## src/rtl/demux_buffered.sv

```systemverilog
// Registered 1-to-CHANNELS demultiplexer. Each channel has a one-word holding register.
// Every channel drains through its own valid/ready port, independently of the others.
module demux_buffered #(
  parameter int WIDTH    = 4,
  parameter int CHANNELS = 2,
  parameter int SEL_W    = 1,
  parameter int CNT_W    = 8
) (
  input  logic                      clock,
  input  logic                      reset_n,
  input  logic                      in_valid,
  output logic                      in_ready,
  input  logic [SEL_W-1:0]          in_select,
  input  logic [WIDTH-1:0]          in_data,
  output logic [CHANNELS-1:0]       out_valid,
  input  logic [CHANNELS-1:0]       out_ready,
  output logic [CHANNELS*WIDTH-1:0] out_data,
  output logic                      drop_err,
  output logic [CNT_W-1:0]          accept_count
);

  localparam int unsigned LP_CH = CHANNELS;

  logic [CHANNELS-1:0] w_full;
  logic                w_sel_ok;
  logic                w_full_sel;
  logic                w_rdy_sel;
  logic                w_accept;
  logic                w_route;
  logic                w_drop;
  logic                r_drop_err;
  logic [CNT_W-1:0]    r_count;

  // A selected channel can take a word when it is empty or is being drained this cycle.
  always_comb begin
    w_sel_ok   = (32'(in_select) < LP_CH);
    w_full_sel = 1'b0;
    w_rdy_sel  = 1'b0;
    for (int k = 0; k < CHANNELS; k++) begin
      if (32'(in_select) == 32'(k)) begin
        w_full_sel = w_full[k];
        w_rdy_sel  = out_ready[k];
      end
    end
    in_ready = w_sel_ok ? (!w_full_sel || w_rdy_sel) : 1'b1;
  end

  assign w_accept = in_valid & in_ready;
  assign w_route  = w_accept & w_sel_ok;
  assign w_drop   = w_accept & ~w_sel_ok;

  for (genvar k = 0; k < CHANNELS; k++) begin : g_ch
    logic             r_full;
    logic [WIDTH-1:0] r_data;
    logic             w_hit;

    assign w_hit = w_route & (32'(in_select) == 32'(k));

    always_ff @(posedge clock or negedge reset_n) begin
      if (!reset_n) begin
        r_full <= 1'b0;
        r_data <= '0;
      end else if (w_hit) begin
        r_full <= 1'b1;
        r_data <= in_data;
      end else if (r_full && out_ready[k]) begin
        r_full <= 1'b0;
      end
    end

    assign w_full[k]                    = r_full;
    assign out_valid[k]                 = r_full;
    assign out_data[k*WIDTH +: WIDTH]   = r_data;
  end

  // Dropped words are consumed silently except for the sticky error flag.
  always_ff @(posedge clock or negedge reset_n) begin
    if (!reset_n) begin
      r_drop_err <= 1'b0;
      r_count    <= '0;
    end else begin
      if (w_drop)  r_drop_err <= 1'b1;
      if (w_route) r_count    <= r_count + CNT_W'(1);
    end
  end

  assign drop_err     = r_drop_err;
  assign accept_count = r_count;

endmodule

```

## config.mk

```make
export PLATFORM = ihp-sg13g2
export DESIGN_NAME = demux_buffered
export DESIGN_NICKNAME = d
export VERILOG_FILES = /design/src/rtl/demux_buffered.sv
export SDC_FILE = /design/constraint.sdc
export NUM_CORES = 1
export LEC_CHECK = 0
export ABC_AREA = 1
export BUFFER_PORTS_ARGS = -buffer_cell sg13g2_buf_2
export CORE_AREA = 18 18 81 84
export CTS_CLUSTER_DIAMETER = 200
export DETAILED_ROUTE_END_ITERATION = 16
export DIE_AREA = 0 0 99 102
export SLEW_MARGIN = 20
export SYNTH_ARGS = -nofsm -noshare
export SYNTH_HDL_FRONTEND = slang
export SYNTH_SLANG_ARGS = --single-unit
export TNS_END_PERCENT = 10
```

## constraint.sdc

```tcl
create_clock -name clock -period 2.5 [get_ports clock]
set_clock_uncertainty 0.2 [all_clocks]
set_input_delay 0.5 -clock clock [delete_from_list [all_inputs] [get_ports clock]]
set_output_delay 0.5 -clock clock [all_outputs]
set_load 0.05 [all_outputs]
```

==> flow_summary_export.csv, run 1 <==
group,metric,value,unit
timing,setup_viol,0,
timing,rsz0062_at_grt,"no",
clock_network,cts.path.max_buffers,2,
clock_network,cts_tree,"done",
timing,worst_pin_slew,0.206,ns
run,cap_violations,0,
outcome,outcome,"completed",
timing,finalHoldViolCount,0,
route,wl,2550,um
global_routing,grt_use_metal3,6.43,%
power,p_total,0.000969,W
final_layout,seq_area,882,um2
yosys,synth_nets,96,
timing,drv_fanout,0,
global_routing,grt_most_used_layer,"Metal2",
route,metal3_wirelength,1150,um
die,fp.coreArea,4010,um2
die,die-area,10100,um2
route,routed_via_density,4.98,
route,wl_metal2,1370,um
yosys,yosysSeqAreaShare,60.9,%
clock_network,cts-root-buf,"buf_2",
timing,relSlewSlack,91.8,%
yosys,yosysTopAreaCell,"dfrbpq_1",
final_layout,n_antenna_cell,0,
timing,period_share,65.5,%
timing,setup_tns,0,ns
place,place_hpwl,2100,um
timing,min_period,1.64,ns
global_routing,antenna_found_initial,0,
timing,slew_viol_final,0,
timing,fmax,0.611,GHz
global_routing,grt_pass1_wl,4240,um
route,wl_metal4,33,um
die,n_tap_cell,0,
global_routing,overflow,0,
clock_network,cts_sinks,18,
route,ant_nets,0,
yosys,synth-seq-cells,18,
yosys,synthTopCellsByArea,"dfrbpq_1 (61%), inv_1 (5.6%), o21ai_1 (5.6%)",
clock_network,postCtsResizedCells,0,
power,leakage,147,nW
global_routing,grt_util_metal2,10.1,%
clock_network,htreeDepth,2,
die,ios,30,
route,drt_iter0_drc,26,
clock_network,hold_buffers,0,
global_routing,grt_usage,4.04,%
die,die_h,102,um
final_layout,fill_cells,260,
yosys,synthesis.area,1450,um2
die,start_util,36.1,%
setup_path,worstSetupPathType,"input port to primary output",
timing,timing.hold.ws,0.102,ns
worst_hold_path,min_path_type,"flip-flop to flip-flop",
setup_path,end_kind,"primary output",
place,io_buffers,28,
global_routing,use_metal4,0,%
global_routing,grt_pass1_vias,675,
power,power_density,551,nW/um2
setup_path,startpoint_type,"input port",
die,num_rows,17,
final_layout,multi_input_area,434,um2
final_layout,fin_nets,132,
clock_network,cts_setup_buffers,0,
setup_path,required,1.80,ns
clock_network,cts_buffers,5,
route,first_pass_iters,4,
yosys,synth_cell_types,20,
yosys,avgSynthCellArea,16.8,um2
yosys,synth_top_area_share,60.9,%
clock_network,clk_pin_slew,0.05,ns
setup_path,crit_fanout,3,
die,die_w,99,um
route,remaining_drc_errors,0,
final_layout,area_delta_synth_final,21.4,%
yosys,yosys_warnings,1,
power,vdd.ir_drop.worst,2.60,mV
yosys,syn_inst,86,
route,vias,608,
route,wl_per_cell,20.9,um
clock_network,clk_latency,0.19,ns
place,gp_congestion,0.508,
final_layout,drive_gt1_share,31.1,%
setup_path,crit_arrival,0.94,ns
global_routing,grt_max_degree,9,
cells in the final DEF, fill, tap and decap left out:
cell | netlist | routed
a21o_1 | 2 | 2
nand3_1 | 3 | 3
and2_1 | 1 | 1
nand2_2 | 1 | 1
nand2b_1 | 1 | 1
inv_1 | 15 | 17
a21oi_1 | 1 | 1
xnor2_1 | 4 | 4
inv_2 | 1 | 1
dfrbpq_1 | 18 | 18
nor2_1 | 8 | 8
o21ai_1 | 9 | 9
nor3_1 | 1 | 1
buf_2 | 0 | 33
nor3_2 | 1 | 1
buf_1 | 3 | 5
tielo | 1 | 1
nor2b_1 | 2 | 2
nor2_2 | 2 | 2
nand2_1 | 11 | 11
where the power goes:
group	switching, W	internal [W]
combinational	0.000225	0.0000978
sequential	0.0000388	0.000504
clock	0.0000607	0.0000421
kinds of logic (layout without fill, tap and decap cells):
group                     Yosys count  after routing  synth area share (%)
xor gates and xnor gates            4              4                  4.01
buffers and inverters              20             56                  8.65
other                               1              1                 0.501
DFF                                18             18                  60.9
and+or+nand+nor                    31             31                  17.9
AOI/OAI and AO/OA                  12             12                  8.02
layout make-up:
type / instances / share of cell area (%)
Sequential cell: 18 / 50.2
Multi-Input combinational cell: 47 / 24.7
Timing Repair Buffer: 33 / 16.5
Inverter: 16 / 5.06
Clock buffer: 5 / 2.58
Clock inverter: 2 / 0.619
Tie cell: 1 / 0.413
cells in the mapped netlist, drive strengths merged:
cell	n
nor2	10
o21ai	9
buf	4
nand3	3
xnor2	4
nand2	12
inv	16
and2	1
dfrbpq	18
a21o	2
nor2b	2
nor3	2
nand2b	1
a21oi	1
tielo	1
sequential cells by signal (all words and copies together) (netlist names):
| register | count |
|---|---|
| g_ch.r_full | 2 |
| accept_count | 8 |
| g_ch.r_data | 8 |
through the flow:
stage | instance area [um2] | utilization [%] | cells | worst slack (ns)
CTS | 1760 | 43.8 | 122 | 0.860
finish | 1760 | 43.8 | 122 | 0.863
floorplan | 1450 | - | 86 | 0.996
detailed placement | 1700 | 42.4 | 115 | 0.851
global placement | 1700 | 42.4 | 115 | 0.886
global route | 1760 | 43.8 | 122 | 0.805
routing by layer:
| metal | vias up | share of wire [%] |
|---|---|---|
| Metal5 | - | 0 |
| Metal1 | 342 | - |
| Metal2 | 256 | 54 |
| Metal3 | 10 | 45 |
| Metal4 | 0 | 1.3 |
worst max-delay path: stages:
cell     delay, ns
buf_2         0.07
inv_2         0.04
nand3_1       0.10
and2_1        0.09
buf_2         0.13
path summary, 6_finish.rpt:
path                                   startpoint                end  slack, ns  cells after the start
max in group asynchronous                 reset_n     g_ch[0].r_full       1.51                      2
worst min register to register  g_ch[0].r_data[3]  g_ch[0].r_data[3]       0.10                      2
worst max-delay path                    in_select           in_ready       0.86                      5
min in group asynchronous                 reset_n    accept_count[6]       0.32                      1
worst min-delay path            g_ch[0].r_data[3]  g_ch[0].r_data[3]       0.10                      2
worst max register to register     g_ch[1].r_full  g_ch[1].r_data[0]       1.25                      7
(Power assumes the default switching activity.)
==> inputs of run 2 (changes only) <==
- ABC_AREA: 1 -> 0
- clock period: 2.5 -> 1.7 ns (I/O delays scaled with it)
==> run 2 against run 1 <==
Effect of this change: count of clock-buffer cells in the layout stayed put; via count decreased by 18%; worst setup slack got worse by 0.57 ns; power grew 39%; flip-flop and latch count stayed put; combinational power grew 26%; utilization decreased by 1.6 points; sequential share of layout area grew 1.9 points; final cell count fell by 24%; worst hold slack got worse by 0.015 ns; synthesized cell count down 31%; largest power group unchanged; highest routed layer is now Metal3.
==> flow_summary_export.csv, run 2 <==
group,metric,value,unit
timing,fmax,0.712,GHz
route,first_pass_iters,4,
yosys,synthesis.area,1390,um2
timing,relSlewSlack,90.9,%
final_layout,design_area,1690,um2
global_routing,grt_usage,3.59,%
final_layout,final_common_cell,"buf_2",
clock_network,postCtsResizedCells,0,
die,num_rows,17,
global_routing,grt_pass1_wl,3670,um
place,place_hpwl,1970,um
final_layout,n_antenna_cell,0,
route,remaining_drc_errors,0,
global_routing,antenna_found_initial,0,
timing,worst_pin_slew,0.228,ns
timing,finalHoldViolCount,0,
global_routing,overflow,0,
setup_path,path_depth,4,
timing,slew_viol_final,0,
worst_hold_path,whs_path_depth,1,
clock_network,hold_buffers,0,
power,power_density,792,nW/um2
yosys,synth.most_common_cell,"dfrbpq_1",
clock_network,clk_pin_slew,0.05,ns
yosys,synth_top_area_share,63.4,%
final_layout,area_delta_synth_final,21.8,%
setup_path,path_cells,"buf_2 > nand2b_2 > mux2_2 > buf_2",
die,die_w,99,um
die,die-area,10100,um2
yosys,synthTopCellsByArea,"dfrbpq_1 (63%), mux2_1 (10%), xnor2_1 (6.3%)",
yosys,syn_inst,59,
timing,timing.hold.ws,0.0869,ns
setup_path,r2r_cells,4,
die,ios,30,
global_routing,grt_pass1_vias,546,
yosys,yosysTopAreaCell,"dfrbpq_1",
setup_path,startpoint_type,"input port",
route,vias,500,
route,metal3_wirelength,1150,um
yosys,yosys_warnings,1,
yosys,avgSynthCellArea,23.6,um2
yosys,synth_cell_types,20,
setup_path,critPathTopFamily,"buffers and inverters",
final_layout,final_cell_mix,"buf_2 (33), dfrbpq_1 (18), mux2_1 (8), xnor2_1 (6)",
timing,min_period,1.40,ns
place,gp_congestion,0.455,
setup_path,worstSetupPathType,"input port to primary output",
die,fp.coreArea,4010,um2
timing,period_share,82.6,%
place,placed_area,1640,um2
worst_hold_path,min_path_type,"flip-flop to flip-flop",
setup_path,slowest_stage,"mux2_2",
die,die_h,102,um
route,routed_via_density,5.38,
route,wl_per_cell,25.8,um
timing,setup_viol,0,
clock_network,cts_tree,"done",
setup_path,cpPeakStageDelay,0.19,ns
timing,setup_slack,0.295,ns
clock_network,cts_buffers,5,
route,ant_nets,0,
setup_path,required,1.16,ns
final_layout,drive_gt1_share,43.0,%
place,io_buffers,28,
clock_network,cts.path.max_buffers,2,
yosys,synth_top_flop_cell,"dfrbpq_1",
final_layout,fill_cells,262,
route,wl_metal4,0,um
timing,rsz0062_at_grt,"no",
yosys,yosysSeqAreaShare,63.4,%
die,n_tap_cell,0,
setup_path,end_kind,"primary output",
outcome,outcome,"completed",
timing,setup_tns,0,ns
clock_network,cts_setup_buffers,0,
clock_network,clk_latency,0.19,ns
place,place_ws,0.292,ns
timing,drv_fanout,0,
die,start_util,34.7,%
yosys,synth_common_cells,"dfrbpq_1 (18), mux2_1 (8), xnor2_1 (6)",
power,leakage,150,nW
setup_path,path_buf_inv,2,
yosys,synth_nets,69,
route,wl,2400,um
setup_path,crit_fanout,6,
setup_path,path_common_cell,"buf_2",
clock_network,htreeDepth,2,
route,drt_iter0_drc,12,
route,wl_metal2,1260,um
final_layout,fin_nets,103,
global_routing,grt_max_degree,9,
yosys,synth-seq-cells,18,
clock_network,cts-root-buf,"buf_2",
run,cap_violations,0,
clock_network,cts_sinks,18,
setup_path,crit_arrival,0.86,ns
power,vdd.ir_drop.worst,2.71,mV
[run 2: changes by cell type after synthesis, sizes merged, moves of 2 or more]
cell	delta
nand4	+2
xnor2	+2
inv	-15
o21ai	-9
xor2	+2
nand2	-7
a21o	-2
nor2	-8
mux2	+9
[run 2: per-layer routing]
| layer | up-vias | GRT usage [%] | share of wire (%) |
|---|---|---|---|
| Metal3 | 0 | 6.09 | 48 |
| Metal1 | 276 | - | - |
| Metal2 | 224 | 8.46 | 52 |
| Metal5 | - | 0 | 0 |
| Metal4 | 0 | 0 | 0 |
[run 2: worst reg2reg max path: cells and delay by family (launching register included)]
| family | cells | stage delay [ns] |
|---|---|---|
| flops | 1 | 0.25 |
| simple gates | 3 | 0.43 |
| xor+xnor | 1 | 0.10 |
[run 2: through the flow]
step           std cells  util, %  total power [W]
5_1_grt               93     42.3          0.00140
4_1_cts               93     42.3          0.00136
2_1_floorplan         59        -          0.00108
3_5_place_dp          86     40.9          0.00121
6_report              93     42.3          0.00134
3_3_place_gp          86     40.9          0.00120
[run 2: cell type report]
type / count / area (um2) / share of cell area, %
tie cells: 1 / 7.26 / 0.428
inverters: 1 / 5.44 / 0.321
clock buffers: 5 / 45.4 / 2.68
clock inverters: 2 / 10.9 / 0.642
repair buffers: 30 / 269 / 15.8
flip-flops and latches: 18 / 882 / 52.0
multi-input cells: 36 / 475 / 28.1
[run 2: where the power goes]
| part | internal (W) | total, W | switching [W] |
|---|---|---|---|
| clock | 0.0000619 | 0.000151 | 0.0000887 |
| combinational | 0.000131 | 0.000406 | 0.000275 |
| sequential | 0.000725 | 0.000785 | 0.0000594 |
| total | 0.000918 | 0.00134 | 0.000423 |
[run 2: final timing paths]
path	startpoint	endpoint	slack (ns)
setup / recovery	out_ready[0]	in_ready	0.30
min in group asynchronous	reset_n	accept_count[6]	0.14
hold reg to reg	accept_count[7]	accept_count[7]	0.09
max in group asynchronous	reset_n	g_ch[0].r_full	0.87
hold / removal	accept_count[7]	accept_count[7]	0.09
setup reg to reg	accept_count[0]	accept_count[6]	0.59
[run 2: cell families (layout without fill, tap and decap cells)]
logic type / count (synthesis) / in the layout / synth area share, %
flops: 18 / 18 / 63.4
other cells: 1 / 1 / 0.522
compound gates: 1 / 1 / 0.780
buf+inv: 4 / 38 / 1.96
simple gates: 18 / 18 / 13.2
xor+xnor: 8 / 8 / 8.34
mux: 9 / 9 / 11.9
==> inputs of run 3 (changes only) <==
- clock period: 1.7 -> 1.33 ns (I/O delays scaled with it)
==> run 3 against run 2 <==
Effect of this change: clock power grew 32%; global-route usage grew 0.11 points; utilization grew 0.50 points; combinational power grew 29%; flip-flop and latch count is the same; critical path depth shrank 1; highest routed layer unchanged; non-clock buffer count grew 2; final cell count grew 2.2%.
==> flow_summary_export.csv, run 3 (same netlist as run 2, synthesis figures left out) <==
group,metric,value,unit
place,gp_congestion,0.455,
die,num_rows,17,
final_layout,area_delta_synth_final,23.2,%
setup_path,path_cells,"nand2b_2 > mux2_2 > buf_4",
timing,setup_viol,0,
timing,setup_tns,0,ns
clock_network,clk_pin_slew,0.06,ns
power,p_total,0.00172,W
setup_path,regToRegSetupSlack,0.24,ns
power,p_switching,0.000548,W
power,leakage,151,nW
route,routed_via_density,5.39,
place,place_hpwl,1980,um
timing,worst_pin_slew,0.224,ns
timing,fmax,0.801,GHz
clock_network,htreeDepth,2,
setup_path,rr_endpoint,"accept_count[7]",
global_routing,overflow,0,
place,io_buffers,28,
die,ios,30,
final_layout,design_area,1710,um2
route,wl_metal2,1350,um
outcome,outcome,"completed",
global_routing,grt_pass1_wl,3780,um
final_layout,final_cell_mix,"buf_2 (32), dfrbpq_1 (18), mux2_1 (8), xnor2_1 (6), buf_1 (4)",
route,wl_metal4,0,um
route,metal3_wirelength,1140,um
power,intPower,0.00118,W
timing,min_period,1.25,ns
final_layout,fin_nets,105,
die,fp.coreArea,4010,um2
clock_network,hold_buffers,0,
setup_path,reg2reg_from,"accept_count[0]",
global_routing,antenna_found_initial,0,
setup_path,r2r_cells,4,
timing,finalHoldViolCount,0,
final_layout,fill_cells,252,
setup_path,path_buf_inv,1,
setup_path,crit_fanout,5,
worst_hold_path,min_path_type,"input port to asynchronous set/reset pin",
setup_path,crit_arrival,0.78,ns
clock_network,cts-root-buf,"buf_2",
setup_path,cpPeakStageDelay,0.21,ns
route,wl,2500,um
setup_path,startpoint_type,"flip-flop",
setup_path,required,0.86,ns
place,placed_area,1640,um2
die,die-area,10100,um2
power,p_clk_share,11.6,%
route,wl_per_cell,26.3,um
timing,drv_fanout,0,
setup_path,worstSetupPathType,"flip-flop to primary output",
run,cap_violations,0,
final_layout,drive_gt1_share,42.1,%
timing,relSlewSlack,91.1,%
route,vias,512,
global_routing,grt_max_degree,9,
timing,slew_viol_final,0,
power,switching_share,31.8,%
power,comb_power_share,30.4,%
die,die_w,99,um
route,first_pass_iters,3,
setup_path,critPathTopFamily,"flip-flops",
route,remaining_drc_errors,0,
clock_network,cts_sinks,18,
clock_network,cts.path.max_buffers,2,
clock_network,cts_tree,"done",
power,pwr-share-seq,58.0,%
route,ant_nets,0,
final_layout,final_common_cell,"buf_2",
global_routing,grt_usage,3.70,%
clock_network,cts_buffers,5,
die,start_util,34.7,%
power,power_density,1010,nW/um2
timing,rsz0062_at_grt,"no",
setup_path,slowest_stage,"dfrbpq_1",
die,n_tap_cell,0,
clock_network,clk_latency,0.19,ns
power,vdd.ir_drop.worst,14.9,mV
global_routing,grt_pass1_vias,553,
timing,period_share,93.9,%
final_layout,n_antenna_cell,0,
die,die_h,102,um
setup_path,end_kind,"primary output",
route,drt_iter0_drc,38,
==> run 3: cell types whose count changed in the layout (fill, tap and decap cells not counted), sizes merged <==
cell	delta
buf	+2
==> run 3: layer usage <==
layer / part of all wire [%] / GRT usage (%) / up-vias
Metal3: 46 / 5.83 / 0
Metal5: 0 / 0 / -
Metal4: 0 / 0 / 0
Metal1: - / - / 280
Metal2: 54 / 9.31 / 232
==> run 3: through the flow <==
step / worst slack (ns) / std cells / hold slack (ns) / utilization, %
6_report: 0.0815 / 95 / 0.0603 / 42.8
5_1_grt: 0.00812 / 95 / 0.0447 / 42.8
4_1_cts: 0.0213 / 93 / 0.0576 / 42.3
3_5_place_dp: 0.0586 / 86 / 0.0775 / 40.9
3_3_place_gp: 0.0784 / 86 / 0.0694 / 40.9
2_1_floorplan: 0.135 / 59 / 0.0858 / -
==> run 3: cell type report <==
| type | count | area, um2 | area share, % |
|---|---|---|---|
| multi-input cells | 36 | 475 | 27.7 |
| tie cells | 1 | 7.26 | 0.423 |
| flip-flops and latches | 18 | 882 | 51.4 |
| inverters | 1 | 5.44 | 0.317 |
| clock buffers | 5 | 45.4 | 2.65 |
| clock inverters | 2 | 10.9 | 0.635 |
| repair buffers | 32 | 288 | 16.8 |
==> run 3: what timing repair did <==
action	in CTS	in global routing
endpoints found under the setup margin	0	1
setup buffers	0	2
resized for setup	0	1
==> run 3: worst max path at each step <==
stage,startpoint,endpoint,slack (ns),cells past startpoint
final,g_ch[0].r_full,in_ready,0.08,3
after CTS,g_ch[0].r_full,in_ready,0.02,3
after floorplan,accept_count[0],accept_count[7],0.14,4
after global routing,g_ch[1].r_full,in_ready,0.008,3
after detailed placement,out_ready[1],in_ready,0.06,4
after global placement,out_ready[1],in_ready,0.08,4
==> run 3: power groups by stage <==
stage	combinational (W)	sequential, W	clock (W)
4_1_cts	0.000530	0.00100	0.000207
2_1_floorplan	0.000135	0.00124	0
5_1_grt	0.000556	0.00102	0.000230
3_5_place_dp	0.000530	0.00101	0
6_report	0.000525	0.00100	0.000200
3_3_place_gp	0.000527	0.00101	0
==> run 3: worst reg2reg max path, stage delays in order, from the launching register on <==
cell and delay (ns):
dfrbpq_1 0.24, nand3_1 0.16, nor2_2 0.13, nand4_1 0.15
xnor2_1 0.11
